File: src/rtl/serial_tx_scheduler.sv
// serial_tx_scheduler: comma training preamble, then round-robin byte
// arbitration of NUM_CH requesters onto an MSB-first serial stream.
module serial_tx_scheduler #(
  parameter int         NUM_CH      = 2,
  parameter int         TRAIN_BYTES = 4,
  parameter logic [7:0] IDLE_BYTE   = 8'hBC
) (
  input  logic                  clk_32f,
  input  logic                  reset,
  input  logic [NUM_CH-1:0]     in_valid,
  input  logic [8*NUM_CH-1:0]   in_data,
  output logic [NUM_CH-1:0]     in_ready,
  output logic                  Data_out,
  output logic                  byte_start,
  output logic                  grant_valid,
  output logic [1:0]            grant_ch,
  output logic                  trained
);

  localparam int TC_W = $clog2(TRAIN_BYTES + 1);

  typedef enum logic {
    TRAIN,
    RUN
  } state_e;

  state_e            state_q, state_d;
  logic [2:0]        bit_cnt_q, bit_cnt_d;
  logic [7:0]        shift_q, shift_d;
  logic [TC_W-1:0]   train_cnt_q, train_cnt_d;
  logic [1:0]        rr_ptr_q, rr_ptr_d;
  logic [NUM_CH-1:0] hold_valid_q, hold_valid_d;
  logic [7:0]        hold_data_q [NUM_CH];
  logic [7:0]        hold_data_d [NUM_CH];
  logic              data_out_q, data_out_d;
  logic              byte_start_q, byte_start_d;
  logic              grant_valid_q, grant_valid_d;
  logic [1:0]        grant_ch_q, grant_ch_d;
  logic              trained_q, trained_d;

  logic       load;
  logic       found;
  logic [1:0] pick;
  logic [7:0] pick_byte;
  logic [2:0] idx;
  logic [2:0] nxt;
  logic [1:0] rr_next;
  logic [7:0] sel_byte;

  assign load        = (bit_cnt_q == 3'd7);
  assign in_ready    = ~hold_valid_q;
  assign Data_out    = data_out_q;
  assign byte_start  = byte_start_q;
  assign grant_valid = grant_valid_q;
  assign grant_ch    = grant_ch_q;
  assign trained     = trained_q;

  // first pending channel at or after rr_ptr, wrapping mod NUM_CH
  always_comb begin
    found     = 1'b0;
    pick      = 2'd0;
    pick_byte = IDLE_BYTE;
    idx       = 3'd0;
    for (int k = 0; k < NUM_CH; k++) begin
      idx = 3'(rr_ptr_q) + 3'(k);
      if (idx >= 3'(NUM_CH)) idx = idx - 3'(NUM_CH);
      for (int j = 0; j < NUM_CH; j++) begin
        if (!found && idx == 3'(j) && hold_valid_q[j]) begin
          found     = 1'b1;
          pick      = 2'(j);
          pick_byte = hold_data_q[j];
        end
      end
    end
  end

  assign nxt     = 3'(pick) + 3'd1;
  assign rr_next = (nxt == 3'(NUM_CH)) ? 2'd0 : nxt[1:0];

  always_comb begin
    state_d       = state_q;
    bit_cnt_d     = bit_cnt_q + 3'd1;
    shift_d       = shift_q;
    train_cnt_d   = train_cnt_q;
    rr_ptr_d      = rr_ptr_q;
    hold_valid_d  = hold_valid_q;
    hold_data_d   = hold_data_q;
    data_out_d    = shift_q[3'd6 - bit_cnt_q];
    byte_start_d  = 1'b0;
    grant_valid_d = 1'b0;
    grant_ch_d    = grant_ch_q;
    trained_d     = trained_q;
    sel_byte      = IDLE_BYTE;

    for (int i = 0; i < NUM_CH; i++) begin
      if (in_valid[i] && !hold_valid_q[i]) begin
        hold_valid_d[i] = 1'b1;
        hold_data_d[i]  = in_data[8*i +: 8];
      end
    end

    if (load) begin
      bit_cnt_d    = 3'd0;
      byte_start_d = 1'b1;
      unique case (state_q)
        TRAIN: begin
          train_cnt_d = train_cnt_q + TC_W'(1);
          if (train_cnt_q == TC_W'(TRAIN_BYTES - 1)) state_d = RUN;
        end
        RUN: begin
          trained_d = 1'b1;
          if (found) begin
            sel_byte      = pick_byte;
            grant_valid_d = 1'b1;
            grant_ch_d    = pick;
            rr_ptr_d      = rr_next;
            for (int j = 0; j < NUM_CH; j++) begin
              if (pick == 2'(j)) hold_valid_d[j] = 1'b0;
            end
          end
        end
        default: ;
      endcase
      data_out_d = sel_byte[7];
      shift_d    = sel_byte;
    end
  end

  always_ff @(posedge clk_32f) begin
    if (!reset) begin
      state_q       <= TRAIN;
      bit_cnt_q     <= 3'd7;
      shift_q       <= 8'h00;
      train_cnt_q   <= '0;
      rr_ptr_q      <= 2'd0;
      hold_valid_q  <= '0;
      hold_data_q   <= '{default: 8'h00};
      data_out_q    <= 1'b0;
      byte_start_q  <= 1'b0;
      grant_valid_q <= 1'b0;
      grant_ch_q    <= 2'd0;
      trained_q     <= 1'b0;
    end else begin
      state_q       <= state_d;
      bit_cnt_q     <= bit_cnt_d;
      shift_q       <= shift_d;
      train_cnt_q   <= train_cnt_d;
      rr_ptr_q      <= rr_ptr_d;
      hold_valid_q  <= hold_valid_d;
      hold_data_q   <= hold_data_d;
      data_out_q    <= data_out_d;
      byte_start_q  <= byte_start_d;
      grant_valid_q <= grant_valid_d;
      grant_ch_q    <= grant_ch_d;
      trained_q     <= trained_d;
    end
  end

endmodule

File: config.mk
export PLATFORM = ihp-sg13g2
export DESIGN_NAME = serial_tx_scheduler
export DESIGN_NICKNAME = d
export VERILOG_FILES = /design/src/rtl/serial_tx_scheduler.sv
export SDC_FILE = /design/constraint.sdc
export NUM_CORES = 1
export LEC_CHECK = 0
export BUFFER_PORTS_ARGS = -buffer_cell sg13g2_buf_2
export CAP_MARGIN = 20
export CORE_MARGIN = 20
export CORE_UTILIZATION = 28
export DETAILED_ROUTE_END_ITERATION = 6
export PLACE_DENSITY = 0.56
export SLEW_MARGIN = 10
export SYNTH_ARGS = -nofsm -noshare
export SYNTH_HDL_FRONTEND = slang
export SYNTH_SLANG_ARGS = --single-unit
File: constraint.sdc
create_clock -name clk_32f -period 1.25 [get_ports clk_32f]
set_clock_uncertainty 0.15 [all_clocks]
set_input_delay 0.0625 -clock clk_32f [delete_from_list [all_inputs] [get_ports clk_32f]]
set_output_delay 0.0625 -clock clk_32f [all_outputs]
set_load 0.01 [all_outputs]
==> results of run 1 <==
==> sequential cells by signal, indices dropped and copies added, names as in the netlist <==
signal,flops
grant_valid,1
trained,1
shift_q,7
byte_start,1
state_q,1
hold_valid_q,2
Data_out,1
bit_cnt_q,3
grant_ch,1
train_cnt_q,3
hold_data_q,16
rr_ptr_q,1
==> where the power goes <==
group / internal, mW / switching, mW / total (mW)
clock: 0.268 / 0.266 / 0.535
sequential: 1.72 / 0.0331 / 1.76
combinational: 0.126 / 0.115 / 0.241
==> through the flow <==
stage               total power [mW]  cell area (sq um)  setup slack [ns]  cells  hold WS, ns
floorplan                      1.924               3554            0.2716    226      0.01584
global placement               1.975               3741            0.1996    255      0.08370
detailed placement             1.977               3741            0.1850    255      0.08602
CTS                            2.555               4209           0.05215    286      0.07333
global route                   2.633               4217           0.06643    287      0.05068
finish                         2.532               4217            0.1191    287      0.05068
==> path summary, 6_finish.rpt <==
path | from | end | slack, ns
max | hold_valid_q[1] | hold_data_q[2] | 0.12
min | in_valid[1] | hold_data_q[2] | 0.05
max reg2reg | hold_valid_q[1] | hold_data_q[2] | 0.12
min reg2reg | shift_q[0] | shift_q[0] | 0.15
==> tightest hold or removal path: cells and delay by family <==
family / cells / cell delay (ns)
AO/OA/AOI/OAI: 1 / 0.05
buffers and inverters: 1 / 0.06
AND/OR/NAND/NOR: 2 / 0.22
==> kinds of logic (layout without fill, tap and decap cells) <==
kind of cell / count (synthesis) / count (layout) / share of synthesized area (%)
buffers and inverters: 20 / 81 / 6.295
DFF: 38 / 38 / 56.66
other: 2 / 39 / 0.4418
xor gates and xnor gates: 3 / 3 / 1.325
and+or+nand+nor: 72 / 72 / 19.22
AOI/OAI and AO/OA: 52 / 52 / 14.90
muxes: 2 / 2 / 1.160
==> timing repair <==
| action | 4_1_cts | 5_1_grt |
|---|---|---|
| setup endpoints to repair | 0 | 1 |
| hold endpoints to repair | 20 | 0 |
| setup buffers | 0 | 1 |
| hold buffers | 20 | 0 |
==> cells in the final DEF, fill, tap and decap left out <==
cell | Yosys | final
a21oi_1 | 24 | 24
dfrbpq_1 | 38 | 38
nor3_1 | 2 | 2
xnor2_1 | 2 | 2
buf_4 | 0 | 9
and2_1 | 3 | 3
a221oi_1 | 2 | 2
xor2_1 | 1 | 1
a22oi_1 | 4 | 4
mux2_2 | 1 | 1
nand3_1 | 5 | 5
tielo | 1 | 1
nand2_1 | 22 | 22
mux2_1 | 1 | 1
nand2b_1 | 17 | 17
nor2_1 | 12 | 12
o21ai_1 | 22 | 22
inv_1 | 7 | 9
and4_1 | 1 | 1
nand2_2 | 1 | 1
dlygate4sd3_1 | 0 | 20
nand3b_1 | 6 | 6
tiehi | 1 | 38
and3_1 | 1 | 1
buf_2 | 5 | 28
nor2b_2 | 2 | 2
buf_1 | 4 | 15
==> metal layers <==
layer / up-vias / share of wire, % / global-route usage (%)
Metal2: 638 / 52 / 8.937
Metal4: 0 / 0.49 / 0
Metal3: 10 / 47 / 6.801
Metal1: 825 / - / -
Metal5: - / 0 / 0
==> final cells by class <==
| type | count | area, sq um | area share (%) |
|---|---|---|---|
| Sequential cell | 38 | 1862 | 44.15 |
| Multi-Input combinational cell | 129 | 1203 | 28.53 |
| Timing Repair Buffer | 63 | 689.5 | 16.35 |
| Tie cell | 39 | 283.0 | 6.713 |
| Clock buffer | 9 | 130.6 | 3.098 |
| Inverter | 7 | 38.10 | 0.9036 |
| Clock inverter | 2 | 10.89 | 0.2582 |
==> out/metrics.csv, run 1 <==
stage;metric;value;unit
synth;ys.flop_type;dfrbpq_1;
min_path;whs_path_depth;4;
power_and_ir_drop;ir_worst_vdd;0.004493;V
placement;globalplace.congestion;0.5032;
grt;grt_pass1_vias;1549;
setup_path;crit_buf_inv;1;
routing;wl_metal2;3.016;mm
clocking;clock_latency;0.23;ns
finish;fin_util;38.26;%
clocking;clkSinkCount;38;
synth;ys_warn_count;1;
sta;fanout_violations;0;
setup_path;reg2reg_depth;4;
clocking;cts_resized;0;
synth;synthTopCellsByArea;dfrbpq_1, a21oi_1, o21ai_1;
clocking;tritoncts;done;
setup_path;worst_setup_path_end_kind;flop;
die;core_area;0.01102;sq mm
placement;io_buffers;26;
routing;wl_metal4;28;um
die;nWellTaps;0;
grt;grt_antenna_before_repair;0;
setup_path;cpPeakStageDelay;0.38;ns
routing;drc;0;
setup_path;cp.depth;4;
clocking;cts_buffers;9;
setup_path;critPathSlowestCell;dlygate4sd3_1;
clocking;cts_buffer_depth;2;
synth;synth_cell_types;26;
die;rows;27;
synth;yosysTopAreaCellShare;56.66;%
die;boundaryPins;28;
sta;fmax;0.8843;GHz
sta;finalHoldViolCount;0;
sta;slew_viol_final;0;
synth;synth.avg_cell_area;17.39;sq um
die;start_util;29.81;%
setup_path;crit_type;flop to flop;
routing;post_drt_wl_per_cell;20.07;um
synth;synth_common_cells;dfrbpq_1, a21oi_1, nand2_1, o21ai_1, nand2b_1;
min_path;hold_class;primary input to flop;
flow_run;maxCapViolCount;0;
routing;via_count;1473;
sta;slew_headroom;92.40;%
grt;grt_overflow;0;
setup_path;startpoint_type;flop;
clocking;htree_levels;3;
die;die_area;0.02200;sq mm
synth;ys_ff_latch;38;
outcome;status;complete, no violations;
sta;fin_crit_sh;90.47;%
clocking;clkTransAtPathRegs;0.04;ns
finish;antenna_cells;0;
finish;syn_to_final_growth;28.33;%
finish;fillers;711;
placement;dp_hpwl;4.373;mm
routing;dr.first_iter.drc_count;49;
sta;min_period;1.131;ns
power_and_ir_drop;power.static_leakage;443.5;nW
routing;wl_metal3;2.715;mm
synth;synth_area;0.003286;sq mm
synth;synthMostInstantiatedCell;dfrbpq_1;
grt;grt_pass1_wl;9.223;mm
sta;setup_viol;0;
grt;grt_max_degree;9;
clocking;cts_root_buf;buf_4;
sta;rsz0062_at_grt;false;
synth;synthCells;189;
finish;drive_gt1_share;14.29;%
setup_path;required;1.20;ns
setup_path;crit_family;buffers and inverters;
die;die_h;148.3;um
finish;layout.nets;307;
setup_path;arrival;1.08;ns
sta;tns;0;ns
routing;drt_wl_total;5.759;mm
die;die_w;148.3;um
grt;grt_use_total;3.877;%
routing;first_pass_iters;4;
power_and_ir_drop;power.density;600.4;mW/mm^2
routing;via_per_inst;5.132;
setup_path;crit_path_max_fanout;7;
routing;drt.antenna.violating_nets;0;
sta;worstMarginPinSlew;0.1906;ns
synth;yosys.area.top_type;dfrbpq_1;
setup_path;worstPathCellList;nor2b_2 > nand2_1 > dlygate4sd3_1 > a21oi_1;
synth;ys_seq_area_share;56.66;%
Note: power is estimated with default switching activity, not from simulation.
==> run 2: changes to the inputs <==
--- a/config.mk
+++ b/config.mk
@@ -10,6 +10,7 @@
 export CORE_MARGIN = 20
 export CORE_UTILIZATION = 28
 export DETAILED_ROUTE_END_ITERATION = 6
+export GPL_TIMING_DRIVEN = 0
 export PLACE_DENSITY = 0.56
 export SLEW_MARGIN = 10
 export SYNTH_ARGS = -nofsm -noshare
==> out/metrics.csv, run 2 (synthesis gave the netlist of run 1 again) <==
stage;metric;value;unit;change
clocking;clkTransAtPathRegs;0.04;ns;about the same
sta;fmax;0.8638;GHz;was 0.8843 GHz
finish;largest_reg_flops;16;;unchanged
die;boundaryPins;28;;unchanged
die;nWellTaps;0;;unchanged
flow_run;maxCapViolCount;0;;unchanged
grt;grt_overflow;0;;unchanged
finish;fillers;727;;was 711
routing;drt_wl_total;6.119;mm;was 5.759 mm
finish;syn_to_final_growth;31.31;%;was 28.33%
clocking;htree_levels;3;;unchanged
outcome;status;complete, no violations;;unchanged
routing;dr.first_iter.drc_count;91;;was 49
finish;fin_area;0.004315;sq mm;was 0.004217 sq mm
sta;rsz0062_at_grt;false;;unchanged
setup_path;startpoint_type;flop;;unchanged
grt;grt_use_total;3.996;%;was 3.877%
die;core_area;0.01102;sq mm;unchanged
routing;drc;0;;unchanged
setup_path;r2r_slack;0.09;ns;was 0.12 ns
sta;slew_viol_final;0;;unchanged
grt;grt_pass1_vias;1633;;was 1549
power_and_ir_drop;fin_total_pwr;2.570;mW;was 2.532 mW
routing;wl_metal3;2.748;mm;was 2.715 mm
clocking;cts_buffers;9;;unchanged
placement;place_area;0.003854;sq mm;was 0.003741 sq mm
die;start_util;29.81;%;unchanged
setup_path;arrival;1.11;ns;was 1.08 ns
routing;via_count;1479;;was 1473
die;die_area;0.02200;sq mm;unchanged
power_and_ir_drop;switchingPower;0.4334;mW;was 0.4147 mW
min_path;hold_class;primary input to flop;;unchanged
clocking;clock_latency;0.23;ns;about the same
routing;wl_metal4;30;um;was 28 um
sta;worstMarginPinSlew;0.2219;ns;was 0.1906 ns
power_and_ir_drop;power.density;595.6;mW/mm^2;was 600.4 mW/mm^2
clocking;clkSinkCount;38;;unchanged
sta;fin_crit_sh;92.61;%;was 90.47%
die;die_h;148.3;um;unchanged
power_and_ir_drop;ir_worst_vdd;0.005049;V;was 0.004493 V
finish;multi_input_area;0.001203;sq mm;unchanged
placement;dp_hpwl;4.633;mm;was 4.373 mm
routing;first_pass_iters;4;;unchanged
routing;post_drt_wl_per_cell;21.03;um;was 20.07 um
sta;min_period;1.158;ns;was 1.131 ns
power_and_ir_drop;power.static_leakage;434.3;nW;was 443.5 nW
die;die_w;148.3;um;unchanged
grt;grt_pass1_wl;9.518;mm;was 9.223 mm
clocking;tritoncts;done;;unchanged
power_and_ir_drop;p_comb_share;10.5;%;was 9.5%
placement;globalplace.congestion;0.5025;;was 0.5032
power_and_ir_drop;p_int;2.136;mW;was 2.116 mW
placement;io_buffers;25;;was 26
finish;final_cell_mix;dfrbpq_1, tiehi, buf_2;;unchanged
power_and_ir_drop;p_seq_share;68.1;%;was 69.4%
finish;layout.nets;311;;was 307
setup_path;required;1.21;ns;was 1.20 ns
setup_path;crit_type;flop to flop;;unchanged
finish;regMostFlops;hold_data_q;;unchanged
power_and_ir_drop;sw_frac_of_total;16.86;%;was 16.38%
clocking;cts_setup_buffers;0;;unchanged
routing;dr.max_layer_used;Metal4;;unchanged
sta;setup_viol;0;;unchanged
finish;antenna_cells;0;;unchanged
grt;grt_antenna_before_repair;0;;unchanged
finish;top_regs;hold_data_q: 16 flops, shift_q: 7 flops;;unchanged
power_and_ir_drop;clockPowerShare;21.4;%;was 21.1%
routing;drt.antenna.violating_nets;0;;unchanged
setup_path;crit_path_max_fanout;8;;was 7
clocking;cts_root_buf;buf_4;;unchanged
setup_path;worst_setup_path_end_kind;flop;;unchanged
die;rows;27;;unchanged
finish;register_area;0.001862;sq mm;unchanged
routing;wl_metal2;3.340;mm;was 3.016 mm
sta;fanout_violations;0;;unchanged
finish;drive_gt1_share;17.87;%;was 14.29%
grt;grt_max_degree;9;;unchanged
clocking;cts_buffer_depth;2;;unchanged
sta;slew_headroom;91.15;%;was 92.40%
sta;finalHoldViolCount;0;;unchanged
routing;via_per_inst;5.082;;was 5.132
## run 2: cell types whose count changed in the layout (fill, tap and decap cells not counted), sizes merged
| cell | previous run | this run |
|---|---|---|
| buf | 52 | 57 |
| dlygate4sd3 | 20 | 19 |
## run 2: worst paths after layout
path         cells past startpoint              to          from
max                              7  train_cnt_q[1]  bit_cnt_q[0]
min                              4     rr_ptr_q[0]         reset
min reg2reg                      2      shift_q[0]    shift_q[0]
max reg2reg                      7  train_cnt_q[1]  bit_cnt_q[0]
## run 2: cell type report
type,instances,area share [%]
plain buffers,13,3.911
clock buffers,9,3.028
clock inverters,2,0.2523
inverters,7,0.8831
multi-input cells,129,27.88
flip-flops and latches,38,43.15
tie cells,39,6.560
repair buffers,54,14.34
## run 2: power by group through the flow
stage / Combinational, mW / Clock, mW / Sequential, mW
2_1_floorplan: 0.161 / 0 / 1.76
3_3_place_gp: 0.223 / 0 / 1.77
3_5_place_dp: 0.233 / 0 / 1.77
4_1_cts: 0.271 / 0.572 / 1.75
5_1_grt: 0.300 / 0.616 / 1.75
6_report: 0.270 / 0.549 / 1.75
## run 2: timing repair
item / 4_1_cts / 5_1_grt
hold endpoints to repair: 18 / 0
gates resized for setup: 1 / 4
hold buffers: 19 / 0
setup endpoints to repair: 8 / 14
gates cloned: 0 / 0
## run 2: layer usage
metal   track usage (%)  vias up
Metal5                0        -
Metal2            9.488      638
Metal1                -      833
Metal4                0        0
Metal3            6.801        8
## run 2: critical path, stage by stage (launching register included)
cell	delay, ns
dfrbpq_1	0.20
buf_8	0.08
buf_2	0.11
and3_1	0.15
buf_8	0.09
nand3b_1	0.10
xor2_1	0.11
nor2_1	0.05
## run 2: stage by stage
step           instances  utilization, %  worst slack [ns]  setup TNS (ns)  hold WS (ns)
6_report             291           39.14           0.09235               0       0.02630
5_1_grt              291           39.14           0.02374               0       0.03449
2_1_floorplan        226               -            0.2716               0       0.01584
4_1_cts              291           39.08          0.008685               0      0.001647
3_3_place_gp         251           34.30            0.2180               0       0.08513
3_5_place_dp         261           34.96          -0.05406         -0.1011       0.08636
==> run 3: changes to the inputs <==
--- a/config.mk
+++ b/config.mk
@@ -8,11 +8,10 @@
 export BUFFER_PORTS_ARGS = -buffer_cell sg13g2_buf_2
 export CAP_MARGIN = 20
 export CORE_MARGIN = 20
-export CORE_UTILIZATION = 28
+export CORE_UTILIZATION = 50
 export DETAILED_ROUTE_END_ITERATION = 6
 export GPL_TIMING_DRIVEN = 0
-export PLACE_DENSITY = 0.56
-export SLEW_MARGIN = 10
+export PLACE_DENSITY = 0.84
 export SYNTH_ARGS = -nofsm -noshare
 export SYNTH_HDL_FRONTEND = slang
 export SYNTH_SLANG_ARGS = --single-unit
==> out/metrics.csv, run 3 (synthesis gave the netlist of run 1 again) <==
stage;metric;value;unit;change
outcome;status;complete, no violations;;unchanged
clocking;clkSinkCount;38;;unchanged
clocking;cts_buffer_depth;2;;unchanged
die;nWellTaps;0;;unchanged
sta;finalHoldViolCount;0;;unchanged
sta;worst_slack;0.04822;ns;was 0.09235 ns
finish;multi_input_area;0.001203;sq mm;unchanged
routing;drt_wl_total;6.125;mm;was 6.119 mm
power_and_ir_drop;power.static_leakage;140.6;nW;was 434.3 nW
sta;slew_viol_final;0;;unchanged
finish;fin_area;0.004311;sq mm;was 0.004315 sq mm
sta;setup_viol;0;;unchanged
power_and_ir_drop;p_seq_share;68.4;%;was 68.1%
flow_run;maxCapViolCount;0;;unchanged
setup_path;worst_setup_path_end_kind;flop;;unchanged
sta;slew_headroom;92.68;%;was 91.15%
finish;fillers;279;;was 727
clocking;cts_buffers;9;;unchanged
power_and_ir_drop;ir_worst_vdd;0.003936;V;was 0.005049 V
finish;drive_gt1_share;17.18;%;was 17.87%
finish;register_area;0.001862;sq mm;unchanged
finish;largest_reg_flops;16;;unchanged
sta;worstMarginPinSlew;0.1836;ns;was 0.2219 ns
sta;fanout_violations;0;;unchanged
finish;syn_to_final_growth;31.20;%;was 31.31%
sta;tns;0;ns;unchanged
clocking;tritoncts;done;;unchanged
routing;drt.antenna.violating_nets;0;;unchanged
grt;grt_max_degree;9;;unchanged
die;start_util;53.90;%;was 29.81%
routing;wl_metal4;106;um;was 30 um
power_and_ir_drop;sw_frac_of_total;16.63;%;was 16.86%
routing;via_count;1506;;was 1479
die;die_area;0.01466;sq mm;was 0.02200 sq mm
sta;fin_crit_sh;96.14;%;was 92.61%
die;core_area;0.006096;sq mm;was 0.01102 sq mm
sta;fmax;0.8321;GHz;was 0.8638 GHz
grt;grt_use_total;6.186;%;was 3.996%
power_and_ir_drop;power.density;594.2;mW/mm^2;was 595.6 mW/mm^2
finish;top_regs;hold_data_q: 16 flops, shift_q: 7 flops;;unchanged
setup_path;startpoint_type;flop;;unchanged
power_and_ir_drop;p_comb_share;10.7;%;was 10.5%
sta;min_period;1.202;ns;was 1.158 ns
finish;layout.nets;311;;unchanged
routing;via_per_inst;5.175;;was 5.082
placement;io_buffers;25;;unchanged
clocking;clkTransAtPathRegs;0.04;ns;about the same
routing;wl_metal2;3.552;mm;was 3.340 mm
routing;post_drt_wl_per_cell;21.05;um;was 21.03 um
clocking;cts_root_buf;buf_4;;unchanged
die;boundaryPins;28;;unchanged
die;die_h;121.1;um;was 148.3 um
routing;drc;0;;unchanged
placement;place_ws;-0.05004;ns;was -0.05406 ns
finish;final_cell_mix;dfrbpq_1, tiehi, buf_2;;unchanged
placement;globalplace.congestion;0.4907;;was 0.5025
routing;first_pass_iters;4;;unchanged
sta;hold_slack;0.03497;ns;was 0.02630 ns
routing;wl_metal3;2.467;mm;was 2.748 mm
placement;dp_hpwl;4.709;mm;was 4.633 mm
setup_path;crit_path_max_fanout;8;;unchanged
routing;dr.first_iter.drc_count;54;;was 91
clocking;htree_levels;3;;unchanged
sta;rsz0062_at_grt;false;;unchanged
power_and_ir_drop;switchingPower;0.4259;mW;was 0.4334 mW
routing;dr.max_layer_used;Metal4;;unchanged
die;die_w;121.1;um;was 148.3 um
finish;antenna_cells;0;;unchanged
grt;grt_pass1_wl;9.626;mm;was 9.518 mm
finish;regMostFlops;hold_data_q;;unchanged
setup_path;arrival;1.15;ns;was 1.11 ns
setup_path;required;1.20;ns;was 1.21 ns
placement;place_area;0.003854;sq mm;unchanged
power_and_ir_drop;clockPowerShare;20.9;%;was 21.4%
min_path;hold_class;primary input to flop;;unchanged
grt;grt_antenna_before_repair;0;;unchanged
setup_path;crit_type;flop to flop;;unchanged
die;rows;20;;was 27
power_and_ir_drop;p_int;2.136;mW;about the same
grt;grt_pass1_vias;1541;;was 1633
clocking;clock_latency;0.22;ns;was 0.23 ns
grt;grt_overflow;0;;unchanged
## run 3: final cells by class
| type | instances | area share (%) |
|---|---|---|
| tie | 39 | 6.566 |
| sequential | 38 | 43.18 |
| clock inverter | 2 | 0.2525 |
| buffer | 13 | 3.914 |
| multi-input combinational | 129 | 27.90 |
| clock buffer | 9 | 3.030 |
| timing repair buffer | 54 | 14.27 |
| inverter | 7 | 0.8838 |
## run 3: final timing paths
| path | from | end | slack [ns] | depth (start not counted) |
|---|---|---|---|---|
| max | bit_cnt_q[0] | train_cnt_q[1] | 0.05 | 7 |
| min | reset | rr_ptr_q[0] | 0.03 | 4 |
| max reg2reg | bit_cnt_q[0] | train_cnt_q[1] | 0.05 | 7 |
| min reg2reg | shift_q[1] | shift_q[1] | 0.14 | 2 |
## run 3: repair_timing
| action | CTS | global route |
|---|---|---|
| setup buffers | 0 | 0 |
| setup endpoints to repair | 4 | 3 |
| hold endpoints to repair | 18 | 0 |
| resized for setup | 2 | 1 |
| hold buffers | 19 | 0 |
## run 3: routing by layer
metal / up-vias / track usage, %
Metal1: 831 / -
Metal2: 653 / 17.24
Metal3: 22 / 8.599
Metal4: 0 / 0
Metal5: - / 0
## run 3: critical path: stages, from the launching register on
cell and delay, ns:
dfrbpq_1 0.19, buf_8 0.08, buf_2 0.11, and3_1 0.15
buf_8 0.09, nand3b_1 0.11, xor2_1 0.13, nor2_1 0.06
## run 3: power groups by stage
stage / Combinational (mW) / Clock, mW / Sequential [mW]
finish: 0.274 / 0.534 / 1.75
global route: 0.300 / 0.608 / 1.76
CTS: 0.270 / 0.557 / 1.75
detailed placement: 0.232 / 0 / 1.77
global placement: 0.215 / 0 / 1.77
floorplan: 0.161 / 0 / 1.76
## run 3: through the flow
stage | power, mW | std cells | utilization, %
floorplan | 1.924 | 226 | -
global placement | 1.984 | 251 | 62.02
detailed placement | 2.004 | 261 | 63.21
CTS | 2.580 | 291 | 70.68
global route | 2.663 | 291 | 70.71
finish | 2.562 | 291 | 70.71
